The PDK used here is IHP SG13G2 with a modified .lib file: the timing, capacitance and power values were changed, while the .lef, .gds and wire RC files are unchanged. All results below are for the modified .lib, and differ from what the original PDK gives.

### src/rtl/sr_jk_ff_bank.sv
// sr_jk_ff_bank: WIDTH independent flip-flops sharing one clock and a run-time
// mode select (SR, JK, D, T). SR forbidden inputs hold state, raise a one-cycle
// illegal pulse and bump a saturating counter. qn is a true registered
// complement, and chg flags which bits changed on the last edge.
module sr_jk_ff_bank #(
   parameter int WIDTH = 8,
   parameter int CNT_W = 8
) (
   input  logic             clk,
   input  logic             rst,
   input  logic             en,
   input  logic [1:0]       mode,
   input  logic [WIDTH-1:0] a,
   input  logic [WIDTH-1:0] b,
   input  logic             cnt_clr,
   output logic [WIDTH-1:0] q,
   output logic [WIDTH-1:0] qn,
   output logic [WIDTH-1:0] chg,
   output logic             illegal,
   output logic [CNT_W-1:0] illegal_cnt
);

   typedef enum logic [1:0] {
      MODE_SR = 2'b00,
      MODE_JK = 2'b01,
      MODE_D  = 2'b10,
      MODE_T  = 2'b11
   } mode_t;

   localparam logic [CNT_W-1:0] CNT_MAX = '1;
   localparam logic [CNT_W-1:0] CNT_ONE = {{(CNT_W-1){1'b0}}, 1'b1};

   logic [WIDTH-1:0] q_next;
   logic             fire;

   // Per-bit next-state function for the currently selected mode.
   always_comb begin
      q_next = q;
      for (int i = 0; i < WIDTH; i++) begin
         case (mode_t'(mode))
            MODE_SR: begin
               case ({a[i], b[i]})
                  2'b01:   q_next[i] = 1'b0;
                  2'b10:   q_next[i] = 1'b1;
                  // 2'b11 is forbidden: hold, flagged separately
                  default: q_next[i] = q[i];
               endcase
            end
            MODE_JK: begin
               case ({a[i], b[i]})
                  2'b01:   q_next[i] = 1'b0;
                  2'b10:   q_next[i] = 1'b1;
                  2'b11:   q_next[i] = ~q[i];
                  default: q_next[i] = q[i];
               endcase
            end
            MODE_D:  q_next[i] = a[i];
            default: q_next[i] = q[i] ^ a[i];
         endcase
      end
   end

   // Forbidden SR input on any bit; several bits in one cycle count once.
   always_comb begin
      fire = en & (mode == MODE_SR) & (|(a & b));
   end

   // Flip-flop state, complement and change strobes.
   always_ff @(posedge clk) begin
      if (rst) begin
         q   <= '0;
         qn  <= '1;
         chg <= '0;
      end else if (en) begin
         q   <= q_next;
         qn  <= ~q_next;
         chg <= q_next ^ q;
      end else begin
         chg <= '0;
      end
   end

   // Illegal pulse and saturating counter; a clear wins over a same-cycle fire.
   always_ff @(posedge clk) begin
      if (rst) begin
         illegal     <= 1'b0;
         illegal_cnt <= '0;
      end else begin
         illegal <= fire;
         if (cnt_clr) begin
            illegal_cnt <= '0;
         end else if (fire && (illegal_cnt != CNT_MAX)) begin
            illegal_cnt <= illegal_cnt + CNT_ONE;
         end
      end
   end

endmodule

### config.mk
export PLATFORM = ihp-sg13g2
export DESIGN_NAME = sr_jk_ff_bank
export DESIGN_NICKNAME = d
export VERILOG_FILES = /design/src/rtl/sr_jk_ff_bank.sv
export SDC_FILE = /design/constraint.sdc
export NUM_CORES = 1
export LEC_CHECK = 0
export BUFFER_PORTS_ARGS = -buffer_cell sg13g2_buf_1
export CAP_MARGIN = 10
export CORE_UTILIZATION = 31
export DETAILED_ROUTE_END_ITERATION = 6
export LIB_FILES = /design/modified/sg13g2_stdcell_typ_1p20V_25C.lib
export PLACE_DENSITY_LB_ADDON = 0.05
export SLEW_MARGIN = 20
export SYNTH_ARGS = -nofsm -noshare
export SYNTH_HDL_FRONTEND = slang
export SYNTH_SLANG_ARGS = --single-unit
### constraint.sdc
create_clock -name clk -period 1.4 [get_ports clk]
set_input_delay 0.07 -clock clk [delete_from_list [all_inputs] [get_ports clk]]
set_output_delay 0.07 -clock clk [all_outputs]
set_load 0.005 [all_outputs]
### ihp-sg13g2_excerpts/config.mk
# From ihp-sg13g2/config.mk (excerpt)
# The design's config.mk overrides what is set with ?=.
export DONT_USE_CELLS += \
sg13g2_lgcp_1 \
sg13g2_sighold \
sg13g2_slgcp_1 \
sg13g2_dfrbp_2
export IO_PLACER_V ?= Metal2
export IO_PLACER_H ?= Metal3
export CORE_MARGIN ?= 17.5
export PLACE_DENSITY ?= 0.65
export MIN_ROUTING_LAYER    ?= Metal2
export MAX_ROUTING_LAYER    ?= Metal5
### ihp-sg13g2_excerpts/tech.lef
# From ihp-sg13g2/lef/sg13g2_tech.lef (excerpt)
LAYER Metal1
  TYPE ROUTING ;
  DIRECTION HORIZONTAL ;
  PITCH 0.42 ;
  WIDTH 0.16 ;
END Metal1
LAYER Metal2
  TYPE ROUTING ;
  DIRECTION VERTICAL ;
  PITCH 0.48 ;
  WIDTH 0.20 ;
END Metal2
LAYER Metal3
  TYPE ROUTING ;
  DIRECTION HORIZONTAL ;
  PITCH 0.42 ;
  WIDTH 0.20 ;
END Metal3
LAYER Metal4
  TYPE ROUTING ;
  DIRECTION VERTICAL ;
  PITCH 0.48 ;
  WIDTH 0.20 ;
END Metal4
LAYER Metal5
  TYPE ROUTING ;
  DIRECTION HORIZONTAL ;
  PITCH 0.42 ;
  WIDTH 0.20 ;
END Metal5
# From ihp-sg13g2/lef/sg13g2_stdcell.lef (excerpt)
SITE CoreSite
  CLASS CORE ;
  SIZE 0.48 BY 3.78 ;
END CoreSite
### ihp-sg13g2_excerpts/setRC.tcl
# From ihp-sg13g2/setRC.tcl (excerpt)
# Resistance in kohm and capacitance in pF, per um of wire. Final timing uses extracted values instead.
set_layer_rc -layer Metal2 -resistance 2.53519E-03 -capacitance 1.69121E-04
set_layer_rc -layer Metal3 -resistance 1.54329E-03 -capacitance 1.82832E-04
set_layer_rc -layer Metal4 -resistance 6.31424E-04 -capacitance 1.66454E-04
set_layer_rc -layer Metal5 -resistance 6.84051E-04 -capacitance 8.57431E-05
set_wire_rc -signal -resistance 2.07259E-03 -capacitance 1.73072E-04
set_wire_rc -clock -resistance 2.48603E-03 -capacitance 1.44812E-04
### ihp-sg13g2_excerpts/modified/cells.lib
/* Modified .lib (not the original IHP SG13G2 values) */
/* An excerpt, not the whole library; the values are the modified ones that the flow read. It holds,
   for a selection of cell families, the type with the most total area after synthesis of the first
   run. Some cells of the worst setup path after layout of the first run are included. Delay tables
   are given for some arcs of that path, cut to the rows and columns near its slews and loads. Where
   several tables fit an arc's edges, the slowest sets its delay; tables that set no delay on this
   path are left out. The other tables are samples, cut to their first index points. Other cells,
   attributes and tables are omitted. */
/* /design/modified/sg13g2_stdcell_typ_1p20V_25C.lib (modified) */
library (sg13g2_stdcell_typ_1p20V_25C) {
  delay_model : table_lookup;
  capacitive_load_unit (1,pf);
  leakage_power_unit : "1pW";
  time_unit : "1ns";
  voltage_unit : "1V";
  nom_voltage : 1.2;
  power_lut_template (POWER_7x7ds1) {
    variable_1 : input_transition_time;
    variable_2 : total_output_net_capacitance;
  }
  lu_table_template (TIMING_DELAY_7x7ds1) {
    variable_1 : input_net_transition;
    variable_2 : total_output_net_capacitance;
  }
  power_lut_template (passive_POWER_7x1ds1) {
    variable_1 : input_transition_time;
  }
  cell (sg13g2_a21oi_1) {
    area : 9.072;
    cell_leakage_power : 98.4502;
    pin (Y) {
      direction : "output";
      function : "!((A1*A2)+B1)";
      timing () {
        related_pin : "A1";
        timing_sense : negative_unate;
        timing_type : combinational;
        cell_rise (TIMING_DELAY_7x7ds1) {
          index_1 ("0.0186, 0.0966, 0.174");
          index_2 ("0.001, 0.0234, 0.039");
          values ( \
            "0.0586378, 0.223379, 0.33592", \
            "0.0908097, 0.263952, 0.377024", \
            "0.108421, 0.298065, 0.412575" \
          );
        }
      }
      internal_power () {
        related_pin : "B1";
        rise_power (POWER_7x7ds1) {
          index_1 ("0.0186, 0.0966, 0.174");
          index_2 ("0.001, 0.0234, 0.039");
          values ( \
            "0.00189611, 0.00227442, 0.00223953", \
            "0.00184585, 0.00206401, 0.00210462", \
            "0.00197606, 0.00199928, 0.00204959" \
          );
        }
      }
    }
    pin (A1) {
      direction : "input";
      capacitance : 0.0030742;
      rise_capacitance : 0.00304564;
      fall_capacitance : 0.00310276;
    }
    pin (A2) {
      direction : "input";
      capacitance : 0.00311048;
      rise_capacitance : 0.00315774;
      fall_capacitance : 0.00306322;
    }
    pin (B1) {
      direction : "input";
      capacitance : 0.00293586;
      rise_capacitance : 0.00300778;
      fall_capacitance : 0.00286395;
    }
  }
  cell (sg13g2_and4_1) {
    area : 14.5152;
    cell_leakage_power : 78.9927;
    pin (X) {
      direction : "output";
      function : "(A*B*C*D)";
      timing () {
        related_pin : "A";
        timing_sense : positive_unate;
        timing_type : combinational;
        cell_rise (TIMING_DELAY_7x7ds1) {
          index_1 ("0.0186, 0.0966, 0.174");
          index_2 ("0.001, 0.0234, 0.039");
          values ( \
            "0.116059, 0.200583, 0.247062", \
            "0.146737, 0.231961, 0.278358", \
            "0.171793, 0.257953, 0.304659" \
          );
        }
      }
    }
    pin (A) {
      direction : "input";
      capacitance : 0.00184842;
      rise_capacitance : 0.00183799;
      fall_capacitance : 0.00185885;
    }
    pin (B) {
      direction : "input";
      capacitance : 0.00194672;
      rise_capacitance : 0.0019736;
      fall_capacitance : 0.00191982;
    }
    pin (C) {
      direction : "input";
      capacitance : 0.00194313;
      rise_capacitance : 0.00197728;
      fall_capacitance : 0.00190898;
    }
    pin (D) {
      direction : "input";
      capacitance : 0.00194934;
      rise_capacitance : 0.00199085;
      fall_capacitance : 0.00190782;
    }
  }
  cell (sg13g2_buf_1) {
    area : 7.2576;
    cell_leakage_power : 75.0156;
    pin (X) {
      direction : "output";
      function : "A";
      timing () {
        related_pin : "A";
        timing_sense : positive_unate;
        timing_type : combinational;
        cell_rise (TIMING_DELAY_7x7ds1) {
          index_1 ("0.0186, 0.0966");
          index_2 ("0.001, 0.0234, 0.039");
          values ( \
            "0.0412517, 0.0957114, 0.13188", \
            "0.0688687, 0.123859, 0.160086" \
          );
        }
      }
    }
    pin (A) {
      direction : "input";
      capacitance : 0.00210495;
      rise_capacitance : 0.00213224;
      fall_capacitance : 0.00207767;
    }
  }
  cell (sg13g2_dfrbpq_1) {
    area : 48.9888;
    cell_leakage_power : 495.201;
    pin (Q) {
      direction : "output";
      function : "IQ";
      timing () {
        related_pin : "CLK";
        timing_sense : non_unate;
        timing_type : rising_edge;
        cell_rise (TIMING_DELAY_7x7ds1) {
          index_1 ("0.0186, 0.0966");
          index_2 ("0.0234, 0.039");
          values ( \
            "0.305747, 0.365523", \
            "0.358389, 0.418325" \
          );
        }
      }
    }
    pin (CLK) {
      direction : "input";
      capacitance : 0.00240962;
      rise_capacitance : 0.00258333;
      fall_capacitance : 0.00220696;
      internal_power () {
        rise_power (passive_POWER_7x1ds1) {
          index_1 ("0.0186, 0.0966");
          values ( \
            "0.00574434, 0.00554346" \
          );
        }
      }
    }
    pin (D) {
      direction : "input";
      capacitance : 0.00123507;
      rise_capacitance : 0.00122629;
      fall_capacitance : 0.00124386;
    }
    pin (RESET_B) {
      direction : "input";
      capacitance : 0.00442539;
      rise_capacitance : 0.00443403;
      fall_capacitance : 0.00441819;
    }
    ff (IQ,IQN) {
      clear : "RESET_B'";
      clocked_on : "CLK";
      next_state : "D";
    }
  }
  cell (sg13g2_inv_1) {
    area : 5.4432;
    cell_leakage_power : 30.2415;
    pin (Y) {
      direction : "output";
      function : "!(A)";
      timing () {
        related_pin : "A";
        timing_sense : negative_unate;
        timing_type : combinational;
        cell_rise (TIMING_DELAY_7x7ds1) {
          index_1 ("0.0186, 0.0966, 0.174");
          index_2 ("0.001, 0.0234, 0.039");
          values ( \
            "0.0322866, 0.133288, 0.201175", \
            "0.0625384, 0.199985, 0.270577", \
            "0.0776511, 0.252817, 0.331642" \
          );
        }
      }
    }
    pin (A) {
      direction : "input";
      capacitance : 0.00229396;
      rise_capacitance : 0.00233536;
      fall_capacitance : 0.00225257;
    }
  }
  cell (sg13g2_mux2_1) {
    area : 18.144;
    cell_leakage_power : 167.511;
    pin (X) {
      direction : "output";
      function : "(!S*A0)+(S*A1)";
      timing () {
        related_pin : "S";
        timing_sense : negative_unate;
        timing_type : combinational;
        when : "(A0 * !A1)";
        cell_rise (TIMING_DELAY_7x7ds1) {
          index_1 ("0.0186, 0.0966");
          index_2 ("0.001, 0.0234, 0.039");
          values ( \
            "0.122496, 0.195892, 0.242196", \
            "0.157795, 0.231302, 0.27762" \
          );
        }
      }
    }
    pin (A0) {
      direction : "input";
      capacitance : 0.00266933;
      rise_capacitance : 0.00271009;
      fall_capacitance : 0.00262856;
    }
    pin (A1) {
      direction : "input";
      capacitance : 0.00276923;
      rise_capacitance : 0.00280982;
      fall_capacitance : 0.00272863;
    }
    pin (S) {
      direction : "input";
      capacitance : 0.0048483;
      rise_capacitance : 0.00489273;
      fall_capacitance : 0.00480387;
    }
  }
  cell (sg13g2_nand2b_1) {
    area : 9.072;
    cell_leakage_power : 77.1708;
    pin (Y) {
      direction : "output";
      function : "!(!A_N*B)";
    }
    pin (A_N) {
      direction : "input";
      capacitance : 0.00199554;
      rise_capacitance : 0.00202217;
      fall_capacitance : 0.00196891;
    }
    pin (B) {
      direction : "input";
      capacitance : 0.00269258;
      rise_capacitance : 0.0027979;
      fall_capacitance : 0.00258727;
    }
  }
  cell (sg13g2_nand4_1) {
    area : 10.8864;
    pin (Y) {
      direction : "output";
      function : "!(A*B*C*D)";
      timing () {
        related_pin : "C";
        timing_sense : negative_unate;
        timing_type : combinational;
        cell_fall (TIMING_DELAY_7x7ds1) {
          index_1 ("0.0186, 0.0966, 0.174, 0.3294");
          index_2 ("0.001, 0.0234, 0.039");
          values ( \
            "0.0831492, 0.26997, 0.398602", \
            "0.110082, 0.301457, 0.430527", \
            "0.128901, 0.328829, 0.458627", \
            "0.156699, 0.377991, 0.511934" \
          );
        }
      }
    }
    pin (A) {
      direction : "input";
      capacitance : 0.00255522;
      rise_capacitance : 0.0025832;
      fall_capacitance : 0.00252723;
    }
    pin (B) {
      direction : "input";
      capacitance : 0.0026792;
      rise_capacitance : 0.00276521;
      fall_capacitance : 0.00259318;
    }
    pin (C) {
      direction : "input";
      capacitance : 0.00269587;
      rise_capacitance : 0.00279319;
      fall_capacitance : 0.00259855;
    }
    pin (D) {
      direction : "input";
      capacitance : 0.00266941;
      rise_capacitance : 0.00277793;
      fall_capacitance : 0.0025609;
    }
  }
  cell (sg13g2_nor2_1) {
    area : 7.2576;
    cell_leakage_power : 73.8019;
    pin (Y) {
      direction : "output";
      function : "!(A+B)";
    }
    pin (A) {
      direction : "input";
      capacitance : 0.00231092;
      rise_capacitance : 0.00228926;
      fall_capacitance : 0.00233258;
    }
    pin (B) {
      direction : "input";
      capacitance : 0.00221849;
      rise_capacitance : 0.00227451;
      fall_capacitance : 0.00216246;
    }
  }
  cell (sg13g2_nor4_2) {
    area : 21.7728;
    pin (Y) {
      direction : "output";
      function : "!(A+B+C+D)";
      timing () {
        related_pin : "C";
        timing_sense : negative_unate;
        timing_type : combinational;
        cell_fall (TIMING_DELAY_7x7ds1) {
          index_1 ("0.0966, 0.174, 0.3294");
          index_2 ("0.001, 0.0468");
          values ( \
            "0.0744464, 0.168202", \
            "0.0957446, 0.216133", \
            "0.123754, 0.288548" \
          );
        }
      }
    }
    pin (A) {
      direction : "input";
      capacitance : 0.00437675;
      rise_capacitance : 0.00432619;
      fall_capacitance : 0.0044273;
    }
    pin (B) {
      direction : "input";
      capacitance : 0.00434504;
      rise_capacitance : 0.00433186;
      fall_capacitance : 0.00435822;
    }
    pin (C) {
      direction : "input";
      capacitance : 0.00431077;
      rise_capacitance : 0.00433211;
      fall_capacitance : 0.00428942;
    }
    pin (D) {
      direction : "input";
      capacitance : 0.00420582;
      rise_capacitance : 0.0043462;
      fall_capacitance : 0.00406544;
    }
  }
  cell (sg13g2_o21ai_1) {
    area : 9.072;
    cell_leakage_power : 64.5864;
    pin (Y) {
      direction : "output";
      function : "!((A1+A2)*B1)";
      timing () {
        related_pin : "A1";
        timing_sense : negative_unate;
        timing_type : combinational;
        cell_rise (TIMING_DELAY_7x7ds1) {
          index_1 ("0.0186, 0.0966, 0.174");
          index_2 ("0.001, 0.0234");
          values ( \
            "0.0681783, 0.2281", \
            "0.0972553, 0.261153", \
            "0.116162, 0.28944" \
          );
        }
      }
      internal_power () {
        related_pin : "B1";
        rise_power (POWER_7x7ds1) {
          index_1 ("0.0186, 0.0966");
          index_2 ("0.001, 0.0234");
          values ( \
            "0.0009839, 0.00128227", \
            "0.000894797, 0.00114514" \
          );
        }
      }
    }
    pin (A1) {
      direction : "input";
      capacitance : 0.0034727;
      rise_capacitance : 0.00356811;
      fall_capacitance : 0.00337729;
    }
    pin (A2) {
      direction : "input";
      capacitance : 0.00344082;
      rise_capacitance : 0.00363337;
      fall_capacitance : 0.00324827;
    }
    pin (B1) {
      direction : "input";
      capacitance : 0.00330592;
      rise_capacitance : 0.00339861;
      fall_capacitance : 0.00321323;
    }
  }
  cell (sg13g2_or3_1) {
    area : 12.7008;
    cell_leakage_power : 67.0577;
    pin (X) {
      direction : "output";
      function : "(A+B+C)";
      timing () {
        related_pin : "A";
        timing_sense : positive_unate;
        timing_type : combinational;
        cell_rise (TIMING_DELAY_7x7ds1) {
          index_1 ("0.0186, 0.0966");
          index_2 ("0.001, 0.0234");
          values ( \
            "0.0613286, 0.125587", \
            "0.10017, 0.164803" \
          );
        }
      }
    }
    pin (A) {
      direction : "input";
      capacitance : 0.00210133;
      rise_capacitance : 0.0021099;
      fall_capacitance : 0.00209276;
    }
    pin (B) {
      direction : "input";
      capacitance : 0.00204738;
      rise_capacitance : 0.00207715;
      fall_capacitance : 0.00201761;
    }
    pin (C) {
      direction : "input";
      capacitance : 0.00194649;
      rise_capacitance : 0.00202451;
      fall_capacitance : 0.00186849;
    }
  }
  cell (sg13g2_tiehi) {
    area : 7.2576;
    cell_leakage_power : 45.2916;
    pin (L_HI) {
      direction : "output";
      function : "1";
    }
  }
}
(results with the modified .lib)
# Use of the excerpt's cells after synthesis of the first run
synth_cells_by_type:
  columns: ["lib_cell", "n", "total_area_um2"]
  rows:
  - ["dfrbpq_1", 33, 1616.6]
  - ["a21oi_1", 22, 199.6]
  - ["o21ai_1", 19, 172.4]
  - ["nor2_1", 23, 166.9]
  - ["nand2b_1", 17, 154.2]
  - ["or3_1", 10, 127.0]
  - ["inv_1", 18, 98.0]
  - ["mux2_1", 4, 72.6]
  - ["nor4_2", 3, 65.3]
  - ["buf_1", 7, 50.8]
  - ["and4_1", 3, 43.5]
  - ["nand4_1", 4, 43.5]
  - ["tiehi", 1, 7.3]
  - ["types not in the excerpt (15)", 83, 818.1]
  - ["total", 247, 3635.9]

# Worst setup path after layout of the first run, arc by arc
# With extracted wires. A load is pins plus wire; the timer also models wire resistance, so a delay can differ from the table's value at that load.
layout_launch:
  path_type: "reg2reg"
  launch_clk_at_ns: 0.1820
layout_arcs:
  columns: ["lib_cell", "arc", "edges", "wire_delay_in_ns", "input_slew_ns", "load_pF", "arc_delay_ns"]
  rows:
  - ["dfrbpq_1", "CLK -> Q", "rise -> rise", 0.0000, 0.0325, 0.0243, 0.3185]
  - ["nand4_1", "C -> Y", "rise -> fall", 0.0003, 0.1444, 0.0124, 0.2217]
  - ["nor3_2", "C -> Y", "fall -> rise", 0.0002, 0.1794, 0.0213, 0.2463]
  - ["nor4_2", "C -> Y", "rise -> fall", 0.0003, 0.2358, 0.0059, 0.1215]
  - ["mux2_1", "S -> X", "fall -> rise", 0.0001, 0.0805, 0.0036, 0.1590]
layout_path_end:
  t_arrival_ns: 1.2501
  required_time_ns: 1.4181
  slack_ns: 0.1680

(results with the modified .lib)
==> results.md, run 1 <==
* Status: completed
* WL/cell at 23.87 µm
* Hold WC Path Type: input pin to register
* Max-fanout violation count at 0
* Critical Path RT at 1.42 ns
* MaxCap Viol Count at 0
* 1st-pass router iterations at 4
* TNS Setup at 0 ns
* Antenna diodes at 0
* Fin crit share at 0.8800
* CP Max Fanout at 6
* Share of power burned in registers at 0.516
* Post_cts resized at 0
* Total Wirelength at 8547 µm
* CP Data Arrival Time at 1.25 ns
* Gpl congestion at 0.5110
* Yosys Warn Count at 1
* Synth-to-layout area growth at 23.90%
* CP endpoint kind: register
* Tapcells at 0
* Layout Nets at 375
* VDD IR max at 2514 µV
* Global-route wire length before repair at 13670 µm
* Syn_area_per_cell at 14.72 µm²
* Part of the Yosys area used for sequential elements at 0.4446
* Core area at 11430 µm²
* Synth Cell Area at 3636 µm²
* Detail Route Antenna Nets at 0
* Post-CTS Setup Bufs at 0
* Static Leakage at 340.6 nW
* Chip height at 143.3 µm
* Clk buf depth at 2
* Antenna violations before repair at 0
* Std-Cell Rows at 28
* Cts bufs inserted at 9
* Hold Violations, Final at 0
* Combinational share of power at 0.149
* CTS sink count at 33
* Detailed Route Iter0 Violations at 114
* Cell variety after synth at 28
* Synth Register Bits at 33
* DP Wirelength at 6738 µm
* Final worst path period need at 1.232 ns
* Critical path launch point type: register
* P_int at 973.7 µW
* Initial Util at 0.3181
* Htree depth at 3
* Worst-Margin Slew at 0.3501 ns
* Max Slew Vio Count at 0
* Die area at 20530 µm²
* Num ports at 55
* P_sw at 393.7 µW
* Clk Latency, worst-skew pair at 0.18 ns
* Vias in the first global route at 2113
* Setup Skew at 0.002552 ns
* RSZ-0062 raised after global routing: false
* Gr ovfl total at 0
* Vias per cell at 5.475
* All-Layer GR Usage at 0.06163
* Clock root buffer: buf_4
* Power Dens Cells at 303.6 nW/µm²
* Final core utilization at 0.3941
* Cts hold-fix bufs at 0
* Slew HR at 0.8604
* CTS tree: built
* Clock Power Share at 0.335
* Switching power share of the total at 0.2878
* Largest net degree at the start of global routing at 9
* Max Fclk at 811.7 MHz
* DR DRC count at 0
* # setup viols final at 0
* Routed vias at 1960
* Clock transition at path regs at 0.03 ns
* Die W at 143.3 µm
* Port Buf Inserts at 54
* Share of cells above drive strength 1 at 0.06425
* Setup Crit Path Kind: register to register
* Post-Synthesis Cells at 247
==> state kept, by name, summed over array words and instances (netlist names) <==
signal       count
chg              8
illegal_cnt      8
q                8
qn               8
illegal          1
==> power groups by stage <==
stage	Combinational (mW)	Clock [mW]	Sequential (mW)
2_1_floorplan	0.117	0	0.709
3_3_place_gp	0.206	0	0.712
3_5_place_dp	0.206	0	0.712
4_1_cts	0.208	0.482	0.706
5_1_grt	0.241	0.538	0.711
6_report	0.204	0.459	0.705
==> kinds of logic (layout without fill, tap and decap cells) <==
kind of cell,after synthesis,count (layout),synth area share
AND/OR/NAND/NOR,127,127,0.3378
AO/OA/AOI/OAI,51,51,0.1382
flip-flops,33,33,0.4446
buffers and inverters,31,110,0.05739
multiplexers,4,4,0.01996
other,1,33,0.001996
==> per-stage QoR <==
stage                     setup WS [ns]  power (mW)  cells  instance area, µm²  hold slack, ns
final                            0.1680       1.368    358                4505          0.1120
after global routing            0.07507       1.489    358                4505          0.1089
after CTS                        0.1584       1.396    358                4505          0.1170
after detailed placement         0.1789      0.9178    342                4311          0.3177
after global placement           0.1599      0.9186    342                4311          0.3030
after floorplan                  0.3446      0.8266    279                3868          0.2321
==> layout by cell type, fill, tap and decap left out <==
cell type / Yosys / layout
inv_1: 18 / 18
a221oi_1: 6 / 6
buf_4: 1 / 9
nand3_1: 2 / 2
nor2_1: 23 / 23
buf_2: 5 / 8
nor4_1: 10 / 10
nor2_2: 1 / 1
tiehi: 1 / 33
and4_1: 3 / 3
nor3_1: 14 / 14
nand2_1: 11 / 11
mux2_1: 4 / 4
nand4_1: 4 / 4
nand2b_1: 17 / 17
nor3_2: 1 / 1
a21oi_1: 22 / 22
buf_1: 7 / 75
nand2_2: 1 / 1
nor2b_1: 11 / 11
or3_1: 10 / 10
and2_1: 4 / 4
dfrbpq_1: 33 / 33
o21ai_1: 19 / 19
or2_1: 9 / 9
nand3b_1: 3 / 3
nor4_2: 3 / 3
a22oi_1: 4 / 4
==> worst paths after layout <==
kind	start	end	slack, ns	cells past startpoint
max reg2reg	illegal_cnt[6]$_SDFFE_PP0P_	illegal_cnt[2]$_SDFFE_PP0P_	0.17	4
min	rst	q[4]$_SDFFE_PP0P_	0.11	2
max	illegal_cnt[6]$_SDFFE_PP0P_	illegal_cnt[2]$_SDFFE_PP0P_	0.17	4
min reg2reg	q[3]$_SDFFE_PP0P_	chg[3]$_SDFF_PP0_	0.45	2
==> metal layers <==
layer,track usage,vias up,routed length [µm]
Metal4,0,0,45
Metal5,0,-,0
Metal1,-,1074,-
Metal3,0.1043,17,4034
Metal2,0.1467,869,4467
==> layout make-up <==
| class | instances | area [µm²] |
|---|---|---|
| fillers | 776 | 6926 |
| multi-input cells | 182 | 1804 |
| flip-flops and latches | 33 | 1617 |
| repair buffers | 76 | 553.4 |
| tie cells | 33 | 239.5 |
| clock buffers | 16 | 194.1 |
| inverters | 18 | 97.98 |
==> cell usage after synthesis (all sizes together) <==
library cell	instances	area, µm²
mux2	4	72.58
or3	10	127.0
buf	13	110.7
nand4	4	43.55
nor2b	11	99.79
nor3	15	143.3
and2	4	36.29
a22oi	4	43.39
nand2b	17	154.2
or2	9	81.65
a21oi	22	199.6
nand3	2	18.14
nand2	12	90.72
inv	18	97.98
and4	3	43.55
a221oi	6	87.09
o21ai	19	172.4
nand3b	3	38.10
dfrbpq	33	1617
nor2	24	177.8
tiehi	1	7.258
nor4	13	174.2
==> critical path: stages, from the launching register on <==
cell,delay (ns)
dfrbpq_1,0.32
nand4_1,0.22
nor3_2,0.25
nor4_2,0.12
mux2_1,0.16
Note: power is estimated with default switching activity, not from simulation.
==> run 2, diff against run 1 <==
--- a/config.mk
+++ b/config.mk
@@ -5,6 +5,7 @@
 export SDC_FILE = /design/constraint.sdc
 export NUM_CORES = 1
 export LEC_CHECK = 0
+export ABC_AREA = 1
 export BUFFER_PORTS_ARGS = -buffer_cell sg13g2_buf_1
 export CAP_MARGIN = 10
 export CORE_UTILIZATION = 31
(results with the modified .lib)
==> run 2 against run 1 <==
Net effect: die area shrank 1.1%; register-to-register slack lost 0.02 ns; flip-flop and latch count is the same; sequential power is essentially flat; worst setup slack lost 0.020 ns; clock skew grew 0.0029 ns; via count shrank 6.0%; fmax shrank 1.6%; total power shrank 2.3%; final area shrank 2.2%; wire length shrank 9.7%; largest power group unchanged.
==> results.md, run 2 <==
* Setup Skew at 0.005449 ns (+0.002897 ns)
* Hold depth at 4 (+2)
* Synth Register Bits at 33 (unchanged)
* Worst-Margin Slew at 0.2356 ns (-0.1145 ns)
* Hold WC Path Type: input pin to register
* Global-route wire length before repair at 12030 µm (-12%)
* WL/cell at 20.32 µm (-15%)
* Die area at 20320 µm² (-1.1%)
* Post-CTS Setup Bufs at 0 (unchanged)
* Most common cell after layout, fill and taps aside: buf_1
* Clock transition at path regs at 0.04 ns (about the same)
* Share of power burned in registers at 0.526 (+0.010)
* P_sw at 378.1 µW (-4.0%)
* Cell-by-cell listing of the critical path: nand2_2 > nor3_2 > nand4_1 > buf_1 > nand2_2 > nand2_1 > nand2_1 > nand2_1 > inv_2
* Gr ovfl total at 0 (unchanged)
* Worst reg2reg setup slack at 0.15 ns (-0.02 ns)
* Most used cell, CP: nand2_1
* Routed wl Metal4 at 33 µm (-27%)
* Power Dens Cells at 303.1 nW/µm² (-0.15%)
* Most frequent cells in the layout: 68 x buf_1, 66 x nand2_1, 42 x inv_1
* Final worst path period need at 1.252 ns (+0.02031 ns)
* Clock Power Share at 0.336 (about the same)
* Setup Crit Path Kind: register to register
* Part of the Yosys area used for sequential elements at 0.4509 (+0.006301)
* Syn_area_per_cell at 13.23 µm² (-10%)
* Crit-path slowest cell: dfrbpq_1
* Antenna violations before repair at 0 (unchanged)
* Max Fclk at 798.5 MHz (-1.6%)
* DP Wirelength at 6188 µm (-8.2%)
* Status: completed
* Layout Nets at 397 (+5.9%)
* Clk Latency, worst-skew pair at 0.18 ns (about the same)
* Tapcells at 0 (unchanged)
* # setup viols final at 0 (unchanged)
* Yosys Warn Count at 1 (unchanged)
* Max-fanout violation count at 0 (unchanged)
* Core area at 11330 µm² (-0.89%)
* Routed vias at 1842 (-6.0%)
* Detail Route Antenna Nets at 0 (unchanged)
* Synth Cell Area at 3585 µm² (-1.4%)
* Htree depth at 3 (unchanged)
* CP endpoint kind: register
* Chip height at 142.5 µm (-0.53%)
* Setup WS pre-CTS at 0.1642 ns (-0.01464 ns)
* Switching power share of the total at 0.2830 (-0.004808)
* Hold Crit Start: cnt_clr
* RSZ-0062 raised after global routing: false
* Synth-to-layout area growth at 22.93%
* Critical path launch point type: register
* CTS sink count at 33 (unchanged)
* Total Wirelength at 7721 µm (-9.7%)
* Cts bufs inserted at 9 (unchanged)
* WL Metal2 at 4289 µm (-4.0%)
* Combinational share of power at 0.137 (-0.012)
* MaxCap Viol Count at 0 (unchanged)
* DR DRC count at 0 (unchanged)
* Port Buf Inserts at 54 (unchanged)
* Reg2reg end: illegal_cnt[5]$_SDFFE_PP0P_
* Yosys top cell area share at 0.4509 (+0.006301)
* Initial Util at 0.3165 (-0.001632)
* Vias per cell at 4.847 (-11%)
* Synth cell count leaders: 66 x nand2_1, 42 x inv_1, 33 x dfrbpq_1
* Critical Path RT at 1.42 ns (about the same)
* Slew HR at 0.9060 (+0.04565)
* Die W at 142.5 µm (-0.53%)
* Share of cells above drive strength 1 at 0.08684 (+0.02260)
* Num ports at 55 (unchanged)
* Fin worst setup slack at 0.1477 ns (-0.02030 ns)
* Origin of the critical flop-to-flop path: illegal_cnt[1]$_SDFFE_PP0P_
* CP peak stage delay at 0.29 ns (-0.03 ns)
* CP Data Arrival Time at 1.27 ns (+0.02 ns)
* Gpl congestion at 0.4751 (-7.0%)
* Std-Cell Rows at 28 (unchanged)
* Cell variety after synth at 25 (-11%)
* Static Leakage at 339.6 nW (-0.28%)
* Filler instances at 785 (+1.2%)
* Clk buf depth at 2 (unchanged)
* TNS Setup at 0 ns (unchanged)
* Vias in the first global route at 1891 (-11%)
* Fin crit share at 0.8945 (+0.01450)
* CP Max Fanout at 7 (+1)
* Hold Violations, Final at 0 (unchanged)
* Metal3 wire len at 3399 µm (-16%)
* VDD IR max at 2463 µV (-2.0%)
* Main synth FF type: dfrbpq_1
* CP bufs+invs at 2 (+2)
* FF-to-FF path depth at 9 (+5)
* Detailed Route Iter0 Violations at 73 (-36%)
* P_int at 957.5 µW (-1.7%)
* Synth top area cells: dfrbpq_1 45%, nand2_1 13%, nand3_1 6.8%
* CTS tree: built
* Clock root buffer: buf_4
* 1st-pass router iterations at 4 (unchanged)
* Largest net degree at the start of global routing at 9 (unchanged)
* Min-Delay Endpoint: illegal_cnt[1]$_SDFFE_PP0P_
* Cell family with most CP delay: simple AND/OR/NAND/NOR gates
* All-Layer GR Usage at 0.05555 (-0.006080)
* Max Slew Vio Count at 0 (unchanged)
* Leading area contributor after synthesis: dfrbpq_1
* Final core utilization at 0.3890 (-0.005114)
* Most frequent cell after synthesis: nand2_1
* Antenna diodes at 0 (unchanged)
* Post-Synthesis Cells at 271 (+9.7%)
-- run 2: cell types whose count changed after synthesis, moves of 5 or more --
cell and delta:
nor3_1 -14, or2_1 -9, or3_1 -10, buf_1 -5, nand2b_1 -10, a221oi_1 -6
nor2_1 -5, nand2_1 +55, nand3_1 +25, nor4_1 -10, inv_1 +24, nor2b_1 -10
inv_2 +6
-- run 2: power by group through the flow --
stage	Clock, mW	Sequential (mW)	Combinational, mW
floorplan	0	0.708	0.109
global placement	0	0.710	0.185
detailed placement	0	0.710	0.186
CTS	0.473	0.704	0.188
global route	0.526	0.708	0.219
finish	0.449	0.703	0.184
-- run 2: cell type report --
class	count	area, µm²	area share
Sequential cell	33	1618	0.3672
Multi-Input combinational cell	180	1560	0.3541
Timing Repair Buffer	68	493.5	0.1120
Clock buffer	16	194.1	0.04405
Tie cell	33	239.5	0.05434
Inverter	50	301.2	0.06834
-- run 2: metrics by stage --
stage	total power, mW	std cells	area (µm²)	hold slack, ns
6_report	1.336	380	4407	0.1671
2_1_floorplan	0.8168	303	3818	0.2421
3_5_place_dp	0.8956	364	4211	0.3377
3_3_place_gp	0.8949	364	4211	0.3378
5_1_grt	1.453	380	4407	0.1702
4_1_cts	1.364	380	4405	0.1560
-- run 2: worst max-delay path by stage --
stage | from | end | slack [ns] | cells past startpoint
after floorplan | illegal_cnt[3]$_SDFFE_PP0P_ | illegal_cnt[4]$_SDFFE_PP0P_ | 0.29 | 9
after global placement | illegal_cnt[2]$_SDFFE_PP0P_ | illegal_cnt[5]$_SDFFE_PP0P_ | 0.18 | 9
after detailed placement | illegal_cnt[2]$_SDFFE_PP0P_ | illegal_cnt[2]$_SDFFE_PP0P_ | 0.16 | 9
after CTS | illegal_cnt[2]$_SDFFE_PP0P_ | illegal_cnt[2]$_SDFFE_PP0P_ | 0.14 | 9
after global routing | illegal_cnt[1]$_SDFFE_PP0P_ | illegal_cnt[3]$_SDFFE_PP0P_ | 0.01 | 9
final | illegal_cnt[1]$_SDFFE_PP0P_ | illegal_cnt[5]$_SDFFE_PP0P_ | 0.15 | 9
-- run 2: worst register-to-register path: stages (launching register included) --
cell      delay (ns)
dfrbpq_1        0.29
nand2_2         0.10
nor3_2          0.15
nand4_1         0.12
buf_1           0.13
nand2_2         0.09
nand2_1         0.06
nand2_1         0.04
nand2_1         0.06
inv_2           0.05
-- run 2: logic make-up after synthesis --
kind of cell	Yosys count	share of synthesized area
AOI/OAI and AO/OA	45	0.1189
xor gates and xnor gates	6	0.02429
buffers and inverters	57	0.1118
DFF	33	0.4509
other	1	0.002024
and+or+nand+nor	129	0.2920
-- run 2: repair_timing --
action / in CTS / in global routing
setup endpoints to repair: 0 / 2
hold buffers: 0 / 0
resized for setup: 0 / 1
-- run 2: per-layer routing --
layer | vias up | GRT usage | share of wire
Metal5 | - | 0 | 0
Metal4 | 0 | 0 | 0.0043
Metal3 | 12 | 0.08773 | 0.44
Metal2 | 771 | 0.1404 | 0.56
Metal1 | 1059 | - | -
